`src/rtl/inst_fetch_if.sv`:
```
// ---------------------------------------------------------------------------
// inst_fetch_if
// Bundles the instruction-fetch unit's bus signals: the instruction-memory
// read port, the redirect/halt control inputs from the core, and the IF/ID
// valid/ready output toward decode.
//
//   read_addr      fetch -> mem     word address, pc[ADDR_WIDTH+1:2]
//   read_data      mem   -> fetch   combinational instruction word
//   redirect_valid core  -> fetch   taken branch/jump this cycle
//   redirect_pc    core  -> fetch   redirect target byte address
//   halt_req       core  -> fetch   stop fetching
//   out_valid      fetch -> decode  IF/ID register holds an instruction
//   out_ready      decode-> fetch   decode accepts this cycle
//   out_instr      fetch -> decode  fetched instruction
//   out_pc         fetch -> decode  byte address of out_instr
//   out_pc_plus4   fetch -> decode  out_pc + 4 (mod 2^32)
//   fetch_fault    fetch -> core    misaligned redirect (only with
//                                   INST_FETCH_ALIGN_CHECK_EN defined)
//
// Modports: master = fetch unit side, slave = memory/core/decode side.
// ---------------------------------------------------------------------------
interface inst_fetch_if #(
    parameter int ADDR_WIDTH = 10,
    parameter int DATA_WIDTH = 32
);
    logic [ADDR_WIDTH-1:0] read_addr;
    logic [DATA_WIDTH-1:0] read_data;
    logic                  redirect_valid;
    logic [31:0]           redirect_pc;
    logic                  halt_req;
    logic                  out_valid;
    logic                  out_ready;
    logic [DATA_WIDTH-1:0] out_instr;
    logic [31:0]           out_pc;
    logic [31:0]           out_pc_plus4;
`ifdef INST_FETCH_ALIGN_CHECK_EN
    logic                  fetch_fault;
`endif

    modport master (
        output read_addr,
        input  read_data,
        input  redirect_valid,
        input  redirect_pc,
        input  halt_req,
        output out_valid,
        input  out_ready,
        output out_instr,
        output out_pc,
        output out_pc_plus4
`ifdef INST_FETCH_ALIGN_CHECK_EN
        ,
        output fetch_fault
`endif
    );

    modport slave (
        input  read_addr,
        output read_data,
        output redirect_valid,
        output redirect_pc,
        output halt_req,
        input  out_valid,
        output out_ready,
        input  out_instr,
        input  out_pc,
        input  out_pc_plus4
`ifdef INST_FETCH_ALIGN_CHECK_EN
        ,
        input  fetch_fault
`endif
    );
endinterface

```
`src/rtl/inst_fetch.sv`:
```
// ---------------------------------------------------------------------------
// inst_fetch
// Instruction fetch unit for the MIPS core. Holds the program counter, drives
// the word address to the instruction memory, and captures the combinational
// read data into an IF/ID register with a valid/ready handshake to decode.
// Supports branch/jump redirect (one-bubble flush), decode back-pressure and
// a halt request.
//
// Ports:
//   clk    - single clock, rising edge
//   reset  - synchronous, active-high; overrides every other input
//   bus    - inst_fetch_if.master (memory port, redirect/halt, IF/ID output)
//
// Optional feature: define INST_FETCH_ALIGN_CHECK_EN to flag redirects whose
// target has non-zero low bits. The unit then raises fetch_fault and parks in
// FAULT until reset. Without the macro the low bits are silently cleared.
// ---------------------------------------------------------------------------
module inst_fetch #(
    parameter int          ADDR_WIDTH = 10,
    parameter int          DATA_WIDTH = 32,
    parameter logic [31:0] RESET_PC   = 32'h0000_0000
) (
    input  logic          clk,
    input  logic          reset,
    inst_fetch_if.master  bus
);

    typedef enum logic [1:0] {
        ST_BOOT   = 2'd0,
        ST_RUN    = 2'd1,
        ST_HALTED = 2'd2
`ifdef INST_FETCH_ALIGN_CHECK_EN
        ,
        ST_FAULT  = 2'd3
`endif
    } state_e;

    state_e                state_q, state_d;
    logic [31:0]           pc_q, pc_d;
    logic                  out_valid_q, out_valid_d;
    logic [DATA_WIDTH-1:0] out_instr_q, out_instr_d;
    logic [31:0]           out_pc_q, out_pc_d;
    logic [31:0]           out_pc_plus4_q, out_pc_plus4_d;
`ifdef INST_FETCH_ALIGN_CHECK_EN
    logic                  fault_q, fault_d;
    logic                  fault_set;
`endif

    // Control strobes decoded from state and inputs
    logic adv;            // IF/ID register is free or being drained this cycle
    logic redirect_take;  // redirect honoured in the current state
    logic capture;        // load read_data into the IF/ID register
    logic handshake;      // decode consumes the held instruction

    // -----------------------------------------------------------------------
    // FSM state register
    // -----------------------------------------------------------------------
    always_ff @(posedge clk) begin
        if (reset) begin
            state_q <= ST_BOOT;
        end else begin
            state_q <= state_d;
        end
    end

    // -----------------------------------------------------------------------
    // FSM next-state logic; redirect outranks halt in every live state
    // -----------------------------------------------------------------------
    always_comb begin
        state_d = state_q;
        case (state_q)
            ST_BOOT:   state_d = ST_RUN;
            ST_RUN:    if (bus.halt_req) state_d = ST_HALTED;
            ST_HALTED: state_d = ST_HALTED;
`ifdef INST_FETCH_ALIGN_CHECK_EN
            ST_FAULT:  state_d = ST_FAULT;
`endif
            default:   state_d = ST_BOOT;
        endcase
        if (redirect_take) begin
            state_d = ST_RUN;
        end
`ifdef INST_FETCH_ALIGN_CHECK_EN
        if (fault_set) begin
            state_d = ST_FAULT;
        end
`endif
    end

    // -----------------------------------------------------------------------
    // FSM output logic: strobes that steer the datapath
    // -----------------------------------------------------------------------
    always_comb begin
        adv           = !out_valid_q || bus.out_ready;
        handshake     = out_valid_q && bus.out_ready;
        redirect_take = bus.redirect_valid;
`ifdef INST_FETCH_ALIGN_CHECK_EN
        if (state_q == ST_FAULT) begin
            redirect_take = 1'b0;
        end
        fault_set = redirect_take && (bus.redirect_pc[1:0] != 2'b00);
`endif
        // A redirect flushes the fetch slot on the same edge, so nothing is
        // captured then even if the register could advance.
        capture = (state_q == ST_RUN) && !bus.redirect_valid && adv;
    end

    // -----------------------------------------------------------------------
    // Datapath next-value logic
    // -----------------------------------------------------------------------
    always_comb begin
        pc_d           = pc_q;
        out_valid_d    = out_valid_q;
        out_instr_d    = out_instr_q;
        out_pc_d       = out_pc_q;
        out_pc_plus4_d = out_pc_plus4_q;
`ifdef INST_FETCH_ALIGN_CHECK_EN
        fault_d        = fault_q | fault_set;
`endif

        if (redirect_take) begin
            // Target is word-aligned by dropping the byte offset.
            pc_d        = bus.redirect_pc & ~32'h0000_0003;
            out_valid_d = 1'b0;
        end else if (capture) begin
            pc_d           = pc_q + 32'd4;
            out_valid_d    = 1'b1;
            out_instr_d    = bus.read_data;
            out_pc_d       = pc_q;
            out_pc_plus4_d = pc_q + 32'd4;
        end else if (handshake) begin
            // Drained with no replacement (halted, booting or faulted).
            out_valid_d = 1'b0;
        end
    end

    // -----------------------------------------------------------------------
    // Datapath registers
    // -----------------------------------------------------------------------
    always_ff @(posedge clk) begin
        if (reset) begin
            pc_q           <= RESET_PC;
            out_valid_q    <= 1'b0;
            out_instr_q    <= '0;
            out_pc_q       <= 32'd0;
            out_pc_plus4_q <= 32'd0;
`ifdef INST_FETCH_ALIGN_CHECK_EN
            fault_q        <= 1'b0;
`endif
        end else begin
            pc_q           <= pc_d;
            out_valid_q    <= out_valid_d;
            out_instr_q    <= out_instr_d;
            out_pc_q       <= out_pc_d;
            out_pc_plus4_q <= out_pc_plus4_d;
`ifdef INST_FETCH_ALIGN_CHECK_EN
            fault_q        <= fault_d;
`endif
        end
    end

    // read_addr depends on the pc register only, never on an input.
    assign bus.read_addr    = pc_q[ADDR_WIDTH+1:2];
    assign bus.out_valid    = out_valid_q;
    assign bus.out_instr    = out_instr_q;
    assign bus.out_pc       = out_pc_q;
    assign bus.out_pc_plus4 = out_pc_plus4_q;
`ifdef INST_FETCH_ALIGN_CHECK_EN
    assign bus.fetch_fault  = fault_q;
`endif

endmodule

```
`src/flat_wrapper.sv`:
```
// flat-port wrapper written by rule: the top's interface ports become plain ports
module inst_fetch_flat 
#(
    parameter int          ADDR_WIDTH = 10,
    parameter int          DATA_WIDTH = 32,
    parameter logic [31:0] RESET_PC   = 32'h0000_0000
)
  (clk, reset, bus_read_addr, bus_read_data, bus_redirect_valid, bus_redirect_pc, bus_halt_req, bus_out_valid, bus_out_ready, bus_out_instr, bus_out_pc, bus_out_pc_plus4);
  inst_fetch_if #(.ADDR_WIDTH(ADDR_WIDTH), .DATA_WIDTH(DATA_WIDTH)) bus_i ();
  input  logic clk;
  input  logic reset;
  output wire logic [$bits(bus_i.read_addr)-1:0] bus_read_addr;
  input wire logic [$bits(bus_i.read_data)-1:0] bus_read_data;
  input wire logic [$bits(bus_i.redirect_valid)-1:0] bus_redirect_valid;
  input wire logic [$bits(bus_i.redirect_pc)-1:0] bus_redirect_pc;
  input wire logic [$bits(bus_i.halt_req)-1:0] bus_halt_req;
  output wire logic [$bits(bus_i.out_valid)-1:0] bus_out_valid;
  input wire logic [$bits(bus_i.out_ready)-1:0] bus_out_ready;
  output wire logic [$bits(bus_i.out_instr)-1:0] bus_out_instr;
  output wire logic [$bits(bus_i.out_pc)-1:0] bus_out_pc;
  output wire logic [$bits(bus_i.out_pc_plus4)-1:0] bus_out_pc_plus4;
  assign bus_read_addr = bus_i.read_addr;
  assign bus_i.read_data = bus_read_data;
  assign bus_i.redirect_valid = bus_redirect_valid;
  assign bus_i.redirect_pc = bus_redirect_pc;
  assign bus_i.halt_req = bus_halt_req;
  assign bus_out_valid = bus_i.out_valid;
  assign bus_i.out_ready = bus_out_ready;
  assign bus_out_instr = bus_i.out_instr;
  assign bus_out_pc = bus_i.out_pc;
  assign bus_out_pc_plus4 = bus_i.out_pc_plus4;
  inst_fetch #(.ADDR_WIDTH(ADDR_WIDTH), .DATA_WIDTH(DATA_WIDTH), .RESET_PC(RESET_PC)) u_core (.clk(clk), .reset(reset), .bus(bus_i));
endmodule
```
`config.mk`:
```
export PLATFORM = ihp-sg13g2
export DESIGN_NAME = inst_fetch_flat
export DESIGN_NICKNAME = d
export VERILOG_FILES = /design/src/rtl/inst_fetch_if.sv /design/src/rtl/inst_fetch.sv /design/src/flat_wrapper.sv
export SDC_FILE = /design/constraint.sdc
export NUM_CORES = 1
export LEC_CHECK = 0
export BUFFER_PORTS_ARGS = -buffer_cell sg13g2_buf_4
export CORE_MARGIN = 35
export CORE_UTILIZATION = 28
export DETAILED_ROUTE_END_ITERATION = 6
export PLACE_DENSITY = 0.43
export SYNTH_ARGS = -nofsm -noshare
export SYNTH_HDL_FRONTEND = slang
export SYNTH_SLANG_ARGS = --single-unit
```
`constraint.sdc`:
```
create_clock -name clk -period 1.81 [get_ports clk]
set_clock_uncertainty 0.15 [all_clocks]
set_input_delay 0.0905 -clock clk [delete_from_list [all_inputs] [get_ports clk]]
set_output_delay 0.0905 -clock clk [all_outputs]
set_load 0.005 [all_outputs]
```
==> results of run 1 <==
==> per-layer routing <==
layer	up-vias	wire (um)
Metal4	0	263
Metal2	2694	17000
Metal1	3233	-
Metal5	-	0
Metal3	39	16100
==> synth_stat cells (4+ instances only) <==
master | instances | area (um^2)
buf_1 | 56 | 406
and2_1 | 8 | 72.6
nand4_1 | 18 | 196
buf_4 | 14 | 203
xor2_1 | 19 | 276
nor2_1 | 19 | 138
nor2b_1 | 6 | 54.4
o21ai_1 | 41 | 372
a21oi_1 | 114 | 1030
and4_1 | 8 | 116
nand3_1 | 21 | 191
nor3_1 | 23 | 209
and3_1 | 5 | 63.5
nand2b_1 | 4 | 36.3
dfrbpq_1 | 125 | 6120
nor4_1 | 8 | 87.1
buf_2 | 10 | 90.7
nand2_1 | 154 | 1120
xnor2_1 | 33 | 479
==> power by group through the flow <==
stage          combinational [mW]  sequential [mW]  clock, mW
6_report                    0.681             3.98       3.69
5_1_grt                     0.763             4.00       3.91
4_1_cts                     0.697             3.99       3.78
3_5_place_dp                0.588             4.01          0
3_3_place_gp                0.591             4.01          0
2_1_floorplan               0.290             3.99          0
==> area by class of cell <==
cell class | count | area [um^2]
timing repair buffer | 338 | 4420
multi-input combinational | 498 | 4690
fill | 2505 | 23200
inverter | 3 | 16.3
sequential | 125 | 6120
clock buffer | 49 | 1500
clock inverter | 3 | 16.3
tie | 129 | 936
==> cell usage in the layout, fill, tap and decap left out, drive strengths merged <==
| cell type | synthesis | routed |
|---|---|---|
| or4 | 3 | 3 |
| dlygate4sd3 | 0 | 77 |
| xnor2 | 33 | 33 |
| nor2 | 19 | 19 |
| a21oi | 114 | 114 |
| nand3 | 21 | 21 |
| nand2 | 155 | 155 |
| nor2b | 6 | 6 |
| nand4 | 18 | 18 |
| tielo | 1 | 4 |
| nor3 | 23 | 23 |
| tiehi | 1 | 125 |
| and3 | 5 | 5 |
| and4 | 8 | 8 |
| mux2 | 2 | 2 |
| buf | 84 | 310 |
| or2 | 2 | 2 |
| and2 | 8 | 8 |
| a22oi | 2 | 2 |
| dfrbpq | 125 | 125 |
| xor2 | 19 | 19 |
| nand2b | 4 | 4 |
| nand3b | 3 | 3 |
| inv | 3 | 6 |
| o21ai | 41 | 41 |
| nor4 | 11 | 11 |
| a21o | 1 | 1 |
==> cells by family after synthesis <==
family,Yosys count,synth area share
compound gates,158,0.123
xor+xnor,52,0.0646
buf+inv,87,0.0732
flops,125,0.524
mux,2,0.00311
other cells,2,0.00124
simple gates,286,0.210
==> stage by stage <==
stage | setup slack (ns) | util
4_1_cts | 0.160 | 0.433
2_1_floorplan | 0.396 | -
3_5_place_dp | 0.167 | 0.365
5_1_grt | 0.00111 | 0.433
3_3_place_gp | 0.172 | 0.365
6_report | 0.214 | 0.433
==> timing repair <==
action	in CTS	in global routing
resized for setup	0	0
hold buffers	77	0
hold endpoints to repair	82	0
==> registers in the layout, summed over array words and instances (netlist names) <==
register	cells
u_core.bus.out_instr	32
u_core.bus.out_pc	30
u_core.bus.out_pc_plus4	30
u_core.pc_q	30
u_core.state_q	2
u_core.bus.out_valid	1
==> worst reg2reg max path: cells and delay by family (launching register included) <==
family / cells / stage delay [ns]
compound gates: 1 / 0.08
simple gates: 3 / 0.50
flops: 1 / 0.20
buf+inv: 3 / 0.53
==> worst max path at each step <==
stage | from | endpoint | cells past startpoint
final | u_core.state_q[1] | u_core.bus.out_instr[11] | 7
after global routing | u_core.state_q[1] | u_core.bus.out_instr[6] | 7
after CTS | u_core.state_q[1] | u_core.bus.out_instr[15] | 7
after detailed placement | u_core.state_q[1] | u_core.bus.out_instr[15] | 7
after global placement | u_core.state_q[1] | u_core.bus.out_instr[9] | 7
after floorplan | u_core.pc_q[3] | u_core.pc_q[29] | 8
==> flow_summary.ini, run 1 <==
[power_and_ir_drop]
finalPower_mw = 8.36
clockPowerShare = 0.442
worst_ir_drop_vdd_mv = 8.76
p_comb_frac = 0.081
seqPwrFrac = 0.477
power_density_nw_per_um2 = 472
p_leak_nw = 1580
intPower_mw = 6.90
sw_frac_of_total = 0.174
p_sw_mw = 1.45

[floorplanning]
die_area_um2 = 75200
fp-row-count = 53
die_x_um = 274
ioPinCount = 176
die_h_um = 274
taps = 0
core_um2 = 40900
initial_core_util = 0.286

[layout]
antenna_cells = 0
area_delta_synth_final_pct = 51.6
drive_above_1_share = 0.203
stdcell_count = 1145
nets = 1213
fin_area_um2 = 17700

[worst_setup_path]
cp_cell_sequence = nand2b_1 > nor3_1 > buf_2 > buf_2 > buf_1 > nand2_1 > a21oi_1
reg2reg_to = u_core.bus.out_instr[11]
worst-path-buf-inv = 3
cpMostUsedCell = buf_2
startpoint_type = register
r2r_cells = 7
r2r-start = u_core.state_q[1]
path_max_fanout = 8
worstSetupPathType = reg2reg
crit_family = buffers and inverters
critPathArrivalTime_ns = 1.68
end_kind = register
slowest_delay_ns = 0.21
critical-path-slowest-cell = nand2b_1
required_ns = 1.90
rrSetupSlack_ns = 0.21

[clocking]
postCtsSetupRepairBufs = 0
clock_sinks = 125
insertion_delay_ns = 0.37
clockRootBuffer = buf_8
numCtsBuffers = 49
clkTransAtPathRegs_ns = 0.02
h-tree-depth = 5
cts_tree = done
cts_buffer_depth = 3

[timing]
drv_slew = 0
period_minus_slack_ns = 1.60
drv_fanout = 1
worstMarginPinSlew_ns = 0.287
relSlewSlack = 0.886
rsz0062_at_grt = no
setup_viol = 0
fin_setup_tns_ns = 0
max_freq_mhz = 627
min_period_over_period = 0.882
whs_ns = 0.111
hold_viol = 0

[min_path]
min_path_cells = 3
holdPathEnd = u_core.bus.out_pc_plus4[7]
hold_path.class = in2reg
hold_start = reset

[global_route]
grt.busiest_layer = Metal2
grt_usage = 0.0585
grt_pass1_wl_mm = 49.5
grt_max_degree = 17
antenna_found_initial = 0
grt-ovfl-total = 0
gr-usage-metal2 = 0.133
grt_pass1_vias = 6557
use_metal3 = 0.104
grt_util_metal4 = 0

[logic_synthesis]
ys_ff_latch = 125
synth_warnings = 1
avgSynthCellArea_um2 = 16.4
syn-instance-count = 712
seq_area_frac_synth = 0.524
synthFlopType = dfrbpq_1
synth.distinct_cells = 32
syn_area_um2 = 11700

[drt]
drt_iter0_markers = 225
num_vias = 5966
drtPass1Iterations = 4
via_per_inst = 5.21
ant_nets = 0
wl_per_cell_um = 29.1
drc = 0
drt_wl_total_mm = 33.3

[place]
placed_cells_incl_taps = 1016
io_buffers = 169
place.gp.congestion = 0.549
dpl-instance-area_um2 = 14900
post-dp-hpwl_mm = 26.7

[job]
cap_viol_max_count = 0

[run_status]
violations = max-fanout violations
status = finished, violations left
(Power assumes the default switching activity.)
==> inputs of run 2 (changes only) <==
Settings changed: CORE_UTILIZATION 28 to 45, PLACE_DENSITY 0.43 to 0.66.
==> flow_summary.ini, run 2 (same netlist as run 1, synthesis figures left out) <==
[run_status]
status = finished, violations left
violations = max-fanout violations

[power_and_ir_drop]
p_comb_frac = 0.079
seqPwrFrac = 0.480
sw_frac_of_total = 0.172
power_density_nw_per_um2 = 472
clockPowerShare = 0.441
finalPower_mw = 8.33
worst_ir_drop_vdd_mv = 36.1
p_sw_mw = 1.43
intPower_mw = 6.90
p_leak_nw = 606

[timing]
max_freq_mhz = 589
fin_ws_ns = 0.113
min_period_over_period = 0.938
fin_setup_tns_ns = 0
period_minus_slack_ns = 1.70
worstMarginPinSlew_ns = 0.287
hold_viol = 0
rsz0062_at_grt = no
relSlewSlack = 0.885
setup_viol = 0
drv_fanout = 1
drv_slew = 0
whs_ns = 0.122

[global_route]
grt_usage = 0.0768
grt-ovfl-total = 0
grt_pass1_wl_mm = 47.3
grt_max_degree = 17
grt_pass1_vias = 6607
antenna_found_initial = 0

[worst_setup_path]
critPathArrivalTime_ns = 1.80
rrSetupSlack_ns = 0.11
slowest_delay_ns = 0.38
worstSetupPathType = reg2reg
path_max_fanout = 5
critical-path-slowest-cell = dlygate4sd3_1
cp_cell_sequence = nor2b_1 > nand4_1 > buf_1 > xnor2_1 > nand2_1 > a21oi_1 > dlygate4sd3_1
end_kind = register
required_ns = 1.91
startpoint_type = register

[clocking]
insertion_delay_ns = 0.37
cts_buffer_depth = 3
cts_tree = done
clockRootBuffer = buf_8
h-tree-depth = 5
clock_sinks = 125
clkTransAtPathRegs_ns = 0.03
numCtsBuffers = 49

[min_path]
hold_path.class = in2reg

[floorplanning]
initial_core_util = 0.469
fp-row-count = 41
die_x_um = 231
die_area_um2 = 53400
ioPinCount = 176
core_um2 = 24900
taps = 0
die_h_um = 231

[layout]
antenna_cells = 0
mostFrequentLayoutCells = buf_4, nand2_1, dfrbpq_1, tiehi, a21oi_1
stdcell_count = 1139
largest_reg_flops = 32
nets = 1207
drive_above_1_share = 0.203
area_delta_synth_final_pct = 51.0
layout_commonest_cell = buf_4

[drt]
drc = 0
via_per_inst = 5.43
drtPass1Iterations = 4
num_vias = 6182
wl_per_cell_um = 27.6
drt_iter0_markers = 249
drt_wl_total_mm = 31.4
ant_nets = 0

[job]
cap_viol_max_count = 0

[place]
post-dp-hpwl_mm = 24.7
placed_cells_incl_taps = 1007
io_buffers = 169
place_ws_ns = 0.207
place.gp.congestion = 0.567
[run 2: critical path, delay by kind of cell, from the launching register on]
kind | cells | cell delay (ns)
DFF | 1 | 0.21
buffers and inverters | 2 | 0.51
AOI/OAI and AO/OA | 1 | 0.08
and+or+nand+nor | 3 | 0.55
xor gates and xnor gates | 1 | 0.09
[run 2: power groups by stage]
stage               registers (mW)  logic (mW)  clock network (mW)
floorplan                     3.99       0.290                   0
global placement              4.02       0.545                   0
detailed placement            4.02       0.552                   0
CTS                           4.00       0.660                3.70
global route                  4.01       0.728                3.85
finish                        4.00       0.659                3.68
[run 2: per-stage QoR]
stage | utilization | instance area (um^2)
after floorplan | - | 12600
after global placement | 0.595 | 14800
after detailed placement | 0.595 | 14800
after CTS | 0.707 | 17600
after global routing | 0.708 | 17600
final | 0.708 | 17600
[run 2: final timing paths]
| path | from | endpoint | cells after the start |
|---|---|---|---|
| max | u_core.state_q[0] | u_core.pc_q[7] | 7 |
| min | reset | u_core.bus.out_instr[12] | 3 |
| max reg2reg | u_core.state_q[0] | u_core.pc_q[7] | 7 |
| min reg2reg | u_core.bus.out_instr[12] | u_core.bus.out_instr[12] | 2 |
[run 2: final cells by class]
cell class / instances / area, um^2
clock inverters: 3 / 16.3
inverters: 3 / 16.3
fillers: 1148 / 7280
repair buffers: 332 / 4350
multi-input cells: 498 / 4690
clock buffers: 49 / 1500
flip-flops and latches: 125 / 6120
tie cells: 129 / 936
[run 2: per-layer routing]
layer | share of wire | GRT usage | up-vias | routed length, um
Metal1 | - | - | 3221 | -
Metal2 | 0.53 | 0.186 | 2833 | 16600
Metal3 | 0.44 | 0.124 | 126 | 13800
Metal4 | 0.031 | 0.00355 | 2 | 979
Metal5 | 0.00022 | 0 | - | 7
[run 2: what timing repair did]
| action | in CTS | in global routing |
|---|---|---|
| setup buffers | 0 | 3 |
| setup endpoints to repair | 0 | 1 |
| hold endpoints to repair | 74 | 0 |
| hold buffers | 77 | 0 |
| gates resized for setup | 0 | 1 |
==> inputs of run 3 (changes only) <==
Settings changed: CELL_PAD_IN_SITES_DETAIL_PLACEMENT set to 1, CELL_PAD_IN_SITES_GLOBAL_PLACEMENT set to 1, CORE_UTILIZATION 45 to 42, PLACE_DENSITY 0.66 to 0.77.
==> flow_summary.ini, run 3 (same netlist as run 1, synthesis figures left out) <==
[floorplanning]
die_area_um2 = 56100
fp-row-count = 43
taps = 0
die_x_um = 237
die_h_um = 237
ioPinCount = 176
initial_core_util = 0.431
core_um2 = 27100

[drt]
drc = 0
wl_metal3_mm = 15.1
wl_per_cell_um = 32.6
ant_nets = 0
wl_metal2_mm = 21.4
drt_wl_total_mm = 37.4
via_per_inst = 5.70
drt_iter0_markers = 316
num_vias = 6529
metal4WireLength_um = 896
drtPass1Iterations = 4

[min_path]
hold_path.class = in2reg

[global_route]
grt_pass1_vias = 7014
grt_pass1_wl_mm = 55.2
antenna_found_initial = 0
grt_max_degree = 17
grt-ovfl-total = 0
grt_usage = 0.0883

[layout]
drive_above_1_share = 0.205
mostFrequentLayoutCells = buf_4, nand2_1, tiehi
area_delta_synth_final_pct = 51.6
nets = 1214
largest_reg_flops = 32
stdcell_count = 1146
antenna_cells = 0
layout_commonest_cell = buf_4

[worst_setup_path]
worst-path-buf-inv = 3
critical-path-slowest-cell = and4_2
crit_family = simple AND/OR/NAND/NOR gates
slowest_delay_ns = 0.24
path_max_fanout = 8
end_kind = register
cp_cell_sequence = and4_2 > nand4_1 > buf_1 > buf_1 > buf_1 > nor4_1 > xnor2_1 > a21oi_1
cpMostUsedCell = buf_1
startpoint_type = register
critPathArrivalTime_ns = 1.81
worstSetupPathType = reg2reg
required_ns = 1.90

[clocking]
clkTransAtPathRegs_ns = 0.03
cts_buffer_depth = 3
insertion_delay_ns = 0.38
cts_tree = done
numCtsBuffers = 49
h-tree-depth = 5
clock_sinks = 125
clockRootBuffer = buf_8

[timing]
rsz0062_at_grt = no
worstMarginPinSlew_ns = 0.321
period_minus_slack_ns = 1.72
min_period_over_period = 0.950
setup_viol = 0
hold_viol = 0
relSlewSlack = 0.872
drv_slew = 0
max_freq_mhz = 582
fin_setup_tns_ns = 0
drv_fanout = 1

[place]
place.gp.congestion = 0.570
post-dp-hpwl_mm = 26.1
placed_cells_incl_taps = 1013
io_buffers = 169

[power_and_ir_drop]
power_density_nw_per_um2 = 475
p_leak_nw = 613
worst_ir_drop_vdd_mv = 11.2

[run_status]
violations = max-fanout violations
status = finished, violations left

[job]
cap_viol_max_count = 0
run 3: changes by cell type in the layout (fill, tap and decap cells not counted), sizes merged:
cell,delta
buf,+7
run 3: routing by layer:
layer   up-vias  global-route usage  part of all wire
Metal5        -                   0           0.00048
Metal4        2                   0             0.024
Metal3      122               0.127              0.40
Metal2     3166               0.238              0.57
Metal1     3239                   -                 -
run 3: final timing paths:
check,startpoint,endpoint,slack [ns],cells past startpoint
worst min-delay path,bus_read_data[28],u_core.bus.out_instr[28],0.13,4
worst max-delay path,u_core.pc_q[5],u_core.pc_q[29],0.09,8
worst max register to register,u_core.pc_q[5],u_core.pc_q[29],0.09,8
worst min register to register,u_core.bus.out_pc[15],u_core.bus.out_pc[15],0.15,2
run 3: what timing repair did:
| action | 4_1_cts | 5_1_grt |
|---|---|---|
| hold endpoints to repair | 78 | 0 |
| resized for setup | 0 | 9 |
| setup endpoints to repair | 0 | 14 |
| hold buffers | 77 | 0 |
| setup buffers | 0 | 4 |
run 3: worst register-to-register path, delay by kind of cell (launching register included):
| kind | cells | stage delay, ns |
|---|---|---|
| simple gates | 3 | 0.64 |
| buf+inv | 3 | 0.37 |
| flops | 1 | 0.21 |
| compound gates | 1 | 0.08 |
| xor+xnor | 1 | 0.14 |
run 3: where the power goes:
part | total (mW) | switching [mW] | internal, mW
Clock | 3.72 | 1.10 | 2.62
Sequential | 4.00 | 0.0823 | 3.92
Combinational | 0.698 | 0.334 | 0.364
Total | 8.42 | 1.51 | 6.90
run 3: metrics by stage:
stage	instance area (um^2)	hold WS [ns]	power [mW]	utilization	worst slack (ns)
3_5_place_dp	14900	0.120	4.58	0.549	0.179
2_1_floorplan	12600	0.0463	4.28	-	0.396
6_report	17700	0.129	8.42	0.654	0.0911
3_3_place_gp	14900	0.112	4.56	0.549	0.243
4_1_cts	17600	0.0985	8.39	0.652	0.0297
5_1_grt	17700	0.112	8.66	0.654	0.0145
run 3: final cells by class:
type                    count  area, um^2
clock buffers              49        1500
fillers                  1726        9370
multi-input cells         498        4700
flip-flops and latches    125        6130
repair buffers            339        4400
inverters                   3        16.3
clock inverters             3        16.3
tie cells                 129         936
